--- config.mk ---
export PLATFORM = ihp-sg13g2
export DESIGN_NAME = clock_meter
export DESIGN_NICKNAME = d
export VERILOG_FILES = /design/src/rtl/clock_meter.sv
export SDC_FILE = /design/constraint.sdc
export NUM_CORES = 1
export LEC_CHECK = 0
export ABC_AREA = 1
export BUFFER_PORTS_ARGS = -buffer_cell sg13g2_buf_4
export CORE_MARGIN = 22
export CORE_UTILIZATION = 25
export DETAILED_ROUTE_END_ITERATION = 10
export MAX_ROUTING_LAYER = Metal4
export PLACE_DENSITY = 0.5
export SYNTH_ARGS = -nofsm -noshare
export SYNTH_HDL_FRONTEND = slang
export SYNTH_SLANG_ARGS = --single-unit
--- constraint.sdc ---
create_clock -name clk_in -period 3.7 [get_ports clk_in]
set_input_delay 0.37 -clock clk_in [delete_from_list [all_inputs] [get_ports clk_in]]
set_output_delay 0.37 -clock clk_in [all_outputs]
set_load 0.05 [all_outputs]
--- src/rtl/clock_meter.sv ---
// Measures period and high time of an asynchronous square wave in clk_in cycles, with a duty-cycle LED bar.
// Results register on the synchronised rising edge; no backpressure, valid is a single-cycle pulse.
module clock_meter #(
  parameter int               CNT_W   = 25,
  parameter logic [CNT_W-1:0] TIMEOUT = 25'd32000000
) (
  input  logic             clk_in,
  input  logic             reset,
  input  logic             sig_in,
  output logic [CNT_W-1:0] period,
  output logic [CNT_W-1:0] high_time,
  output logic             valid,
  output logic             timeout,
  output logic [7:0]       leds
);

  localparam int               XW      = CNT_W + 3;
  localparam logic [CNT_W-1:0] CNT_ONE = CNT_W'(1);

  typedef enum logic {
    IDLE,
    MEASURE
  } state_t;

  state_t           state_q, state_d;
  logic             s1_q, s1_d;
  logic             s2_q, s2_d;
  logic             s3_q, s3_d;
  logic [CNT_W-1:0] cnt_q, cnt_d;
  logic [CNT_W-1:0] period_q, period_d;
  logic [CNT_W-1:0] high_time_q, high_time_d;
  logic [CNT_W-1:0] high_cap_q, high_cap_d;
  logic             valid_q, valid_d;
  logic             timeout_q, timeout_d;
  logic [7:0]       leds_q, leds_d;

  logic             rise_det;
  logic             fall_det;
  logic [XW-1:0]    hc_x8;
  logic [XW-1:0]    cnt_x;
  logic [7:0]       bar;

  assign rise_det = s2_q & ~s3_q;
  assign fall_det = ~s2_q & s3_q;

  // Thermometer: segment i lights when 8*high > i*period, widened so nothing overflows.
  always_comb begin
    hc_x8 = {3'b000, high_cap_q} << 3;
    cnt_x = {3'b000, cnt_q};
    bar   = 8'h00;
    for (int i = 0; i < 8; i++) begin
      bar[i] = hc_x8 > (XW'(i) * cnt_x);
    end
  end

  always_comb begin
    s1_d        = sig_in;
    s2_d        = s1_q;
    s3_d        = s2_q;
    state_d     = state_q;
    cnt_d       = cnt_q;
    period_d    = period_q;
    high_time_d = high_time_q;
    high_cap_d  = high_cap_q;
    valid_d     = 1'b0;
    timeout_d   = timeout_q;
    leds_d      = leds_q;

    case (state_q)
      IDLE: begin
        // First edge only starts the count; there is no complete period yet.
        cnt_d = '0;
        if (rise_det) begin
          cnt_d   = CNT_ONE;
          state_d = MEASURE;
        end
      end
      MEASURE: begin
        cnt_d = cnt_q + CNT_ONE;
        if (fall_det) begin
          high_cap_d = cnt_q;
        end
        if (rise_det) begin
          period_d    = cnt_q;
          high_time_d = high_cap_q;
          valid_d     = 1'b1;
          timeout_d   = 1'b0;
          leds_d      = bar;
          cnt_d       = CNT_ONE;
        end else if (cnt_q == TIMEOUT) begin
          state_d   = IDLE;
          cnt_d     = '0;
          timeout_d = 1'b1;
          leds_d    = 8'h00;
        end
      end
    endcase
  end

  always_ff @(posedge clk_in or negedge reset) begin
    if (!reset) begin
      state_q     <= IDLE;
      s1_q        <= 1'b0;
      s2_q        <= 1'b0;
      s3_q        <= 1'b0;
      cnt_q       <= '0;
      period_q    <= '0;
      high_time_q <= '0;
      high_cap_q  <= '0;
      valid_q     <= 1'b0;
      timeout_q   <= 1'b0;
      leds_q      <= 8'h00;
    end else begin
      state_q     <= state_d;
      s1_q        <= s1_d;
      s2_q        <= s2_d;
      s3_q        <= s3_d;
      cnt_q       <= cnt_d;
      period_q    <= period_d;
      high_time_q <= high_time_d;
      high_cap_q  <= high_cap_d;
      valid_q     <= valid_d;
      timeout_q   <= timeout_d;
      leds_q      <= leds_d;
    end
  end

  assign period    = period_q;
  assign high_time = high_time_q;
  assign valid     = valid_q;
  assign timeout   = timeout_q;
  assign leds      = leds_q;

endmodule

**After elaboration in Yosys (flattened, before gate mapping)**

Index checks and enable logic that the tools add are counted.
Widths: inputs -> output; s select.

- Logic and storage cells: 47
- Bits of input ports: 3
- Flip-flop bits (word level): 114

- Bitwise logic cells: 5
- Eq/ne operators: 1
- $mul: 4
- Reductions and logical operators: 4
- Order comparisons: 8
- Multiplexer cells: 13
- Add/sub/neg operators: 1

Operators by type and width:

| operator | number |
|---|---|
| $gt 28x28->1 | 3 |
| $gt 28x27->1 | 2 |
| $mul 3x25->28 const A | 2 |
| $mul 2x25->27 const A | 2 |
| $mux 25 | 2 |
| $pmux 25 s2 | 1 |
| $gt 28x1->1 const B | 1 |
| $gt 28x25->1 | 1 |
| $gt 28x26->1 | 1 |
| $add 25x1->25 const B | 1 |
| $eq 25x25->1 const B | 1 |
| $mux 8 | 2 |
| $mux 1 | 7 |
| $reduce_and 2->1 | 3 |
| $not 1->1 | 3 |
| $and 1x1->1 | 2 |
| $pmux 1 s2 | 1 |
| $reduce_bool 2->1 | 1 |

**Depth between registers and ports, before layout**

Gate-level depths: netlist of run 1.

- Depth after elaboration: 4
- Mapped depth: 41
- Depth with buffers taken out: 39

**Worst setup path after synthesis of run 1**

Ideal clock, no wire load.

- Path kind: reg2reg
- From: reg cnt_q[4]
- To: reg leds_q[5], in the netlist leds[5]
- Slack: 1034 ps
- Arrival: 2549 ps
- Cell stages (with the launch flop): 30
- Period minus slack after synthesis: 2666 ps
- Buffers on the path: 2
- Cell sequence: dfrbpq_1 buf_16 buf_16 xnor2_1 xor2_1 nand4_1 nand2_2 nand3_1 nand2_2 nand3_1 nand2_2 nand3_1 nand2_2 nand3_1 nand2_2 nand3_1 nand2_2 nand4_1 nand2_2 nand2_1 o21ai_1 xor2_1 xnor2_1 nor2b_1 nand3_1 nor2b_1 nor2_1 nand2_2 nand2_2 nand2_2

- Word-level cells in the longest chain between the ends: 3

RTL lines:

| element | line | source |
|---|---|---|
| start: declaration | 29 | `logic [CNT_W-1:0] cnt_q, cnt_d;` |
| start signal: assignment | 118 | `cnt_q <= cnt_d;` |
| $mul 3x25->28 / $eq 25x25->1 (equally long branches) | 52, 90 |  |
| $gt 28x28->1 / $reduce_bool 2->1 (equally long branches) | - |  |
| $mux 8 / $reduce_and 2->1 (equally long branches) | - |  |
| end signal: assignment | 124 | `leds_q <= leds_d;` |
| end: declaration | 35 | `logic [7:0] leds_q, leds_d;` |

Parallel ways exist; a longest one is shown, timed or not.
A chain may end at the register's enable or synchronous reset.

**Final worst setup path of run 1**

- From: reg cnt_q[6]
- To: reg leds_q[5], in the netlist leds[5]

Same word-level chain as after synthesis.

==> metrics.txt, run 1 <==
failing checks=max-fanout violations; Cell Area, Synth=20,800 sq um; first-pass GRT wire length=roughly 85,000 microns; Tapcells=0; CP startpoint kind=register; Final Critical Period=between 3 and 4 ns; number of antenna violations at the first check in global routing=0; Max rail drop VDD=between 8 and 9 mV; drt first-iter violations=just over 500; syn nets=between 1,500 and 2,000; Via Count=12,148; unrepaired setup endpoints after global routing=no; largest net degree at the start of global routing=17; PwrDens=roughly 250 nW/um^2; setup bufs post-CTS=0; Max Cap Viol=0; Die Y=333 microns; commonest non-fill, non-tap cell in the layout=nand2_1; CP required=between 3 and 4 ns; Final #Nets=1,934; Die Area=about 110,000 sq um; antenna diode count=0; Seq/Total Area, Yosys=between 20 and 30%; Reg clk slew, reported paths=roughly 0.02 ns; ys flop type=dfrbpq_1; Detailed Routing Iterations Pass 1=5; Sink Count=between 100 and 150; row count=76; top-area cell type share of the netlist area=26.8%; post-route ant nets=0; Ports=63; HPWL Detailed=around 45,000 microns; Total GRT Usage=~9.1%; commonest non-fill, non-tap cells in the layout=325 x nand2_1, 293 x nor2_1, 173 x inv_1; CP endpoint kind=register; Longest Clk Path Bufs=3; Core ar.=82,900 sq um; drt drc=0; cell taking the most area after synthesis=dfrbpq_1; Synth Instances=1,808; Yosys cell types=36; Lkg Pwr=between 3000 and 4000 nW; synthesized-area fraction occupied by and/or/nand/nor cells=38.6%; CTS tree=done; register area=around 5600 sq um; number of vias per cell=around 6.3; worst skew pair latency=between 0.2 and 0.3 ns; Area Growth Syn to Fin=12.6%; Num CTS Buffers=49; post-layout util=between 20% and 30%; post-synthesis xor/xnor area fraction=8.08%; port bufs=62; Root Buffer=buf_16; largest cells by area after synthesis=dfrbpq_1 27%, nand2_1 11%, nor2_1 10%; status=finished, violations left; gr ovfl total=0; Hold Fails Final Rpt=0; Slowest cell on crit path=dfrbpq_1; Initial Utilization=approximately 25%; Fmax=300 MHz; setup TNS=0 ns; setup skew after layout=about 0.0059 ns; Slew Viols, Final=0; flops & latches, synth=between 100 and 150; crit path max fanout=7; vias in the first global route=approximately 12,000; Routed WL=55,600 microns; WL per Instance=between 20 and 30 microns; area of the multi-input gates=12,700 sq um; crit-path most repeated cell=nand2_2; htree depth=5; main combinational cell family by area after synthesis=simple AND/OR/NAND/NOR gates; mux contribution to synthesized area=0.0871%; Final period util=between 80% and 90%; Ys Warns=1; worst hold path class=in2reg; ratio of cells with drive above 1 in the final layout=~11%; max-fanout violation count=1; final setup vio count=0; WS Path Type=reg2reg; CP Data Arrival Time=around 3.5 ns; Mapped Avg Cell Area=around 12 sq um; worst slew pin tran=slightly below 0.4 ns; CP max stage delay=0.22 ns; max_slew headroom=a little over four fifths; RD Place Congestion=roughly 0.6; filler cell count=roughly 5,800; Die Span X=about 330 microns; compound-cell area share of the yosys netlist=between 10 and 15%
cell families after synthesis:
group                  after synthesis
multiplexers                         1
flip-flops                         114
buffers and inverters              294
XOR/XNOR                           116
AO/OA/AOI/OAI                      304
AND/OR/NAND/NOR                    979
sequential cells by signal (all words and copies together) (netlist names), 8 cells and up:
name	cells
period	25
cnt_q	25
high_time	25
high_cap_q	25
leds	8
repair_timing:
| action | in CTS | in global routing |
|---|---|---|
| resized for setup | 0 | 2 |
| hold endpoints to repair | 0 | 0 |
| hold buffers | 0 | 0 |
| setup endpoints to repair | 0 | 2 |
final cells by class:
class                           count  area share, %
Multi-Input combinational cell   1400           54.1
Sequential cell                   114           23.8
Clock buffer                       49           9.48
Timing Repair Buffer              180           7.51
Inverter                          186           4.76
Clock inverter                     14          0.325
layer usage:
metal	global-route usage (%)	vias up	routed length, microns	part of all wire (%)
Metal2	15.4	5639	27100	49
Metal4	0.0384	0	2240	4.0
Metal5	-	-	0	0
Metal1	-	6196	-	-
Metal3	11.2	313	26300	47
per-stage QoR:
step | instance area, sq um | power (W) | hold slack (ns) | cells | setup slack (ns)
after floorplan | 20800 | 0.00277 | 0.184 | 1808 | 1.03
after global placement | 21200 | 0.00318 | 0.190 | 1880 | 0.352
after detailed placement | 21200 | 0.00317 | 0.197 | 1880 | 0.306
after CTS | 23500 | 0.00580 | 0.101 | 1943 | 0.306
after global routing | 23500 | 0.00601 | 0.101 | 1943 | 0.0130
final | 23500 | 0.00577 | 0.165 | 1943 | 0.370
worst max-delay path: cells and delay by family (launching register included):
kind	cells	cell delay, ns
simple gates	26	2.37
xor+xnor	2	0.41
buf+inv	1	0.21
flops	1	0.22
cells in the mapped netlist (34+ instances only):
master    count
nand2_1     325
nor2_1      293
inv_1       159
a21oi_1     136
dfrbpq_1    114
nand3_1     102
o21ai_1      92
xnor2_1      86
buf_1        71
nand2_2      67
a22oi_1      60
nor3_1       50
nand2b_1     35
nor2b_1      34
power by group:
part           total, W  switching [W]  internal [W]
registers       0.00191      0.0000713       0.00184
logic           0.00125       0.000809      0.000439
clock network   0.00261       0.000683       0.00193
worst paths after layout:
kind                                    start                       end  slack (ns)  depth (start not counted)
max                        cnt_q[6]$_DFF_PN0_       leds[5]$_DFFE_PN0P_        0.37                         29
min                                    sig_in            s1_q$_DFF_PN0_        0.17                          1
max reg2reg                cnt_q[6]$_DFF_PN0_       leds[5]$_DFFE_PN0P_        0.37                         29
min reg2reg                    s1_q$_DFF_PN0_            s2_q$_DFF_PN0_        0.20                          0
max in group asynchronous               reset     period[9]$_DFFE_PN0P_        2.45                          5
min in group asynchronous               reset  high_time[9]$_DFFE_PN0P_        0.32                          1
(Power assumes the default switching activity.)
==> run 2, diff against run 1 <==
==> constraint.sdc (replaced) <==
create_clock -name clk_in -period 3.7 [get_ports clk_in]
set_input_delay 1.11 -clock clk_in [delete_from_list [all_inputs] [get_ports clk_in]]
set_output_delay 1.11 -clock clk_in [all_outputs]
set_load 0.05 [all_outputs]
==> metrics.txt, run 2 (synthesized netlist as in run 1, its figures left out) <==
status=finished, violations left; failing checks=max-fanout violations; WS Path Type=reg2reg; drt drc=0; drt first-iter violations=554; Routed WL=approximately 56,000 microns; Ports=63; Reg clk slew, reported paths=around 0.020 ns; worst slew pin tran=between 0.4 and 0.5 ns; CP required=a little under 4 ns; Int Pwr=roughly 0.0042 W; hold buffer count at cts=0; Finished Cell Area=between 20,000 and 25,000 sq um; Area Growth Syn to Fin=12.9%; Slew Viols, Final=0; antenna diode count=0; Sw Ratio=27.2%; Via Count=approximately 12,000; vias in the first global route=approximately 12,000; DP Area=21,200 sq um; clock share of power=45.2%; max_slew headroom=84.0%; Sink Count=roughly 110; Max Cap Viol=0; final setup vio count=0; CTS tree=done; combinational fraction of design power=21.8%; ratio of cells with drive above 1 in the final layout=11.4%; Die Area=approximately 110,000 sq um; worst skew pair latency=~0.3 ns; Total GRT Usage=9.08%; CP startpoint kind=register; Root Buffer=buf_16; commonest non-fill, non-tap cells in the layout=325 x nand2_1, 293 x nor2_1, 173 x inv_1; CP Data Arrival Time=between 3 and 4 ns; Fmax=301 MHz; Max rail drop VDD=4.99 mV; commonest non-fill, non-tap cell in the layout=nand2_1; Min-Delay Startpoint=s1_q$_DFF_PN0_; setup skew after layout=~0.0063 ns; gr ovfl total=0; Hold Fails Final Rpt=0; number of antenna violations at the first check in global routing=0; Die Y=between 300 and 400 microns; crit-path most repeated cell=nand2_1; post-layout util=~28%; post-route ant nets=0; Num CTS Buffers=49; Die Span X=between 300 and 400 microns; Psw=approximately 0.0016 W; Seq pwr share=around 33%; CP endpoint kind=register; worst hold path class=reg2reg; htree depth=5; Initial Utilization=about a quarter; row count=76; number of vias per cell=between 6 and 7; port bufs=between 60 and 70; HPWL Detailed=approximately 45,000 microns; Slowest cell on crit path=dfrbpq_1; first-pass GRT wire length=85,000 microns; Final period util=89.8%; RD Place Congestion=0.620; Detailed Routing Iterations Pass 1=5; Longest Clk Path Bufs=3; Final #Nets=~2,000; Lkg Pwr=between 3000 and 4000 nW; critical path startpoint=cnt_q[7]$_DFF_PN0_; worst reg2reg startpoint=cnt_q[7]$_DFF_PN0_; largest net degree at the start of global routing=17; Tapcells=0; crit path max fanout=6; PwrDens=~250 nW/um^2; Core ar.=approximately 83,000 sq um; max-fanout violation count=1; CP max stage delay=0.26 ns; WL per Instance=around 29 microns; Final Critical Period=~3.3 ns
## run 2: cell count changes in the layout (fill, tap and decap cells not counted)
| cell | change |
|---|---|
| buf_2 | +2 |
| buf_1 | +4 |
| buf_4 | +2 |
## run 2: final timing paths
path                                              to  slack, ns  cells past startpoint
max in group asynchronous  high_time[24]$_DFFE_PN0P_       1.76                      5
hold / removal                        s2_q$_DFF_PN0_       0.19                      0
setup reg to reg                 leds[7]$_DFFE_PN0P_       0.38                     26
hold reg to reg                       s2_q$_DFF_PN0_       0.19                      0
setup / recovery                 leds[7]$_DFFE_PN0P_       0.38                     26
min in group asynchronous   high_time[9]$_DFFE_PN0P_       1.07                      1
## run 2: through the flow
step	hold WS [ns]	TNS, ns	std cells	worst slack [ns]	total power, W
after global placement	0.193	0	1884	0.292	0.00318
after floorplan	0.184	0	1808	1.03	0.00277
after detailed placement	0.186	0	1884	0.230	0.00318
final	0.195	0	1951	0.376	0.00578
after global routing	0.204	-0.0105	1951	-0.0105	0.00602
after CTS	0.199	0	1947	0.237	0.00580
## run 2: what timing repair did
item,CTS,global route
setup endpoints to repair,0,2
setup buffers,0,4
gates resized for setup,0,4
## run 2: per-layer routing
layer	track usage, %	routed length [microns]	vias up
Metal2	15.3	27500	5765
Metal3	11.2	26400	309
Metal4	0.150	2050	0
Metal5	-	0	-
Metal1	-	-	6219
## run 2: cell type report
cell class / instances / area (sq um)
repair buffers: 188 / 1840
flip-flops and latches: 114 / 5580
multi-input cells: 1400 / 12700
clock inverters: 14 / 76.2
fillers: 5812 / 59300
clock buffers: 49 / 2220
inverters: 186 / 1120
## run 2: power by group through the flow
| stage | clock network [W] | logic (W) | registers, W |
|---|---|---|---|
| 6_report | 0.00261 | 0.00126 | 0.00191 |
| 5_1_grt | 0.00270 | 0.00139 | 0.00192 |
| 4_1_cts | 0.00262 | 0.00126 | 0.00191 |
| 3_5_place_dp | 0 | 0.00126 | 0.00192 |
| 3_3_place_gp | 0 | 0.00126 | 0.00192 |
| 2_1_floorplan | 0 | 0.000707 | 0.00207 |
## run 2: critical path: cells and delay by family, from the launching register on
family	cells	cell delay (ns)
compound gates	3	0.38
xor+xnor	3	0.48
buf+inv	1	0.16
flops	1	0.26
simple gates	19	1.94
==> run 3, diff against run 2 <==
==> constraint.sdc (replaced) <==
create_clock -name clk_in -period 3.7 [get_ports clk_in]
set_input_delay 0.74 -clock clk_in [delete_from_list [all_inputs] [get_ports clk_in]]
set_output_delay 0.74 -clock clk_in [all_outputs]
set_load 0.05 [all_outputs]
==> metrics.txt, run 3 (synthesized netlist as in run 1, its figures left out) <==
final setup vio count=0; Hold Fails Final Rpt=0; Reg clk slew, reported paths=0.02 ns; max_slew headroom=about 83%; setup TNS=0 ns; antenna diode count=0; worst reg2reg startpoint=cnt_q[3]$_DFF_PN0_; port bufs=62; CP required=approximately 3.9 ns; RD Place Congestion=0.611; post-route setup slack=approximately 0.36 ns; CTS tree=done; number of antenna violations at the first check in global routing=0; Longest Clk Path Bufs=3; hold buffer count at cts=0; Worst R2R Path Depth=30; Max rail drop VDD=9.57 mV; gr ovfl total=0; wl on Metal2=approximately 27,000 microns; failing checks=max-fanout violations; Routed Metal4 length=1970 microns; Area Growth Syn to Fin=12.6%; Fmax=around 300 MHz; hold path depth=0; Final period util=90.2%; WS Path Type=reg2reg; Num CTS Buffers=49; number of vias per cell=~6.3; drt drc=0; Initial Utilization=between 20% and 30%; CP endpoint kind=register; WL per Instance=28.5 microns; CP Data Arrival Time=~3.5 ns; HPWL Detailed=44,500 microns; post-route ant nets=0; filler cell count=between 5,000 and 6,000; first-pass GRT wire length=~84,000 microns; setup skew after layout=a little under 0.01 ns; Ports=63; Tapcells=0; largest net degree at the start of global routing=17; Die Y=333 microns; CP max stage delay=~0.23 ns; Via Count=12,143; Final Critical Period=about 3.3 ns; crit-path most repeated cell=nand2_2; Root Buffer=buf_16; vias in the first global route=12,318; row count=between 70 and 80; Metal3 WL=between 20,000 and 30,000 microns; worst hold path class=reg2reg; Total GRT Usage=9.01%; ratio of cells with drive above 1 in the final layout=~11%; CP startpoint kind=register; crit path max fanout=8; worst skew pair latency=about 0.3 ns; commonest non-fill, non-tap cell in the layout=nand2_1; Die Area=approximately 110,000 sq um; unrepaired setup endpoints after global routing=no; Slew Viols, Final=0; critical path startpoint=cnt_q[3]$_DFF_PN0_; Core ar.=82,900 sq um; Detailed Routing Iterations Pass 1=4; PwrDens=246 nW/um^2; Min-Delay Startpoint=s1_q$_DFF_PN0_; worst slew pin tran=between 0.4 and 0.5 ns; drt first-iter violations=approximately 600; commonest non-fill, non-tap cells in the layout=325 x nand2_1, 293 x nor2_1, 173 x inv_1; Routed WL=about 55,000 microns; htree depth=5; Final #Nets=between 1,500 and 2,000; Slowest cell on crit path=dfrbpq_1; max-fanout violation count=1; status=finished, violations left; Post-Place Worst Slack=around 0.25 ns; Lkg Pwr=~3800 nW; Sink Count=about 110; Die Span X=approximately 330 microns; Max Cap Viol=0; hold slack=between 0.15 and 0.2 ns
## run 3: cell types whose count changed in the layout (fill, tap and decap cells not counted), sizes merged
cell  delta
buf      -9
## run 3: metal layers
layer | vias up | share of wire (%) | track usage, %
Metal5 | - | 0 | -
Metal3 | 249 | 48 | 11.2
Metal1 | 6200 | - | -
Metal4 | 0 | 3.6 | 0.138
Metal2 | 5694 | 49 | 15.1
## run 3: worst paths after layout
path                                        to  slack (ns)
hold / removal                  s2_q$_DFF_PN0_        0.19
hold reg to reg                 s2_q$_DFF_PN0_        0.19
min in group asynchronous   cnt_q[9]$_DFF_PN0_        0.83
max in group asynchronous   cnt_q[1]$_DFF_PN0_        2.14
setup / recovery           leds[5]$_DFFE_PN0P_        0.36
setup reg to reg           leds[5]$_DFFE_PN0P_        0.36
## run 3: worst max-delay path, delay by kind of cell (launching register included)
kind,cells,cell delay (ns)
AOI/OAI and AO/OA,1,0.13
xor gates and xnor gates,3,0.48
DFF,1,0.23
and+or+nand+nor,24,2.04
buffers and inverters,2,0.34
## run 3: cell type report
type / count / area [sq um] / area share, %
Clock buffer: 49 / 2220 / 9.47
Clock inverter: 14 / 76.2 / 0.325
Inverter: 186 / 1120 / 4.76
Multi-Input combinational cell: 1400 / 12700 / 54.1
Sequential cell: 114 / 5590 / 23.8
Timing Repair Buffer: 179 / 1760 / 7.52
## run 3: stage by stage
step | util (%) | instances | total power, W | instance area [sq um]
global route | 28.3 | 1942 | 0.00600 | 23500
global placement | 25.5 | 1877 | 0.00317 | 21100
floorplan | - | 1808 | 0.00277 | 20800
finish | 28.3 | 1942 | 0.00576 | 23500
CTS | 28.3 | 1940 | 0.00580 | 23400
detailed placement | 25.5 | 1877 | 0.00317 | 21100
## run 3: repair_timing
item,4_1_cts,5_1_grt
gates resized for setup,0,3
setup endpoints to repair,0,2
setup buffers,0,2
## run 3: power breakdown
part | total [W] | internal (W) | switching [W]
Clock | 0.00261 | 0.00193 | 0.000683
Sequential | 0.00191 | 0.00184 | 0.0000719
Combinational | 0.00124 | 0.000439 | 0.000802
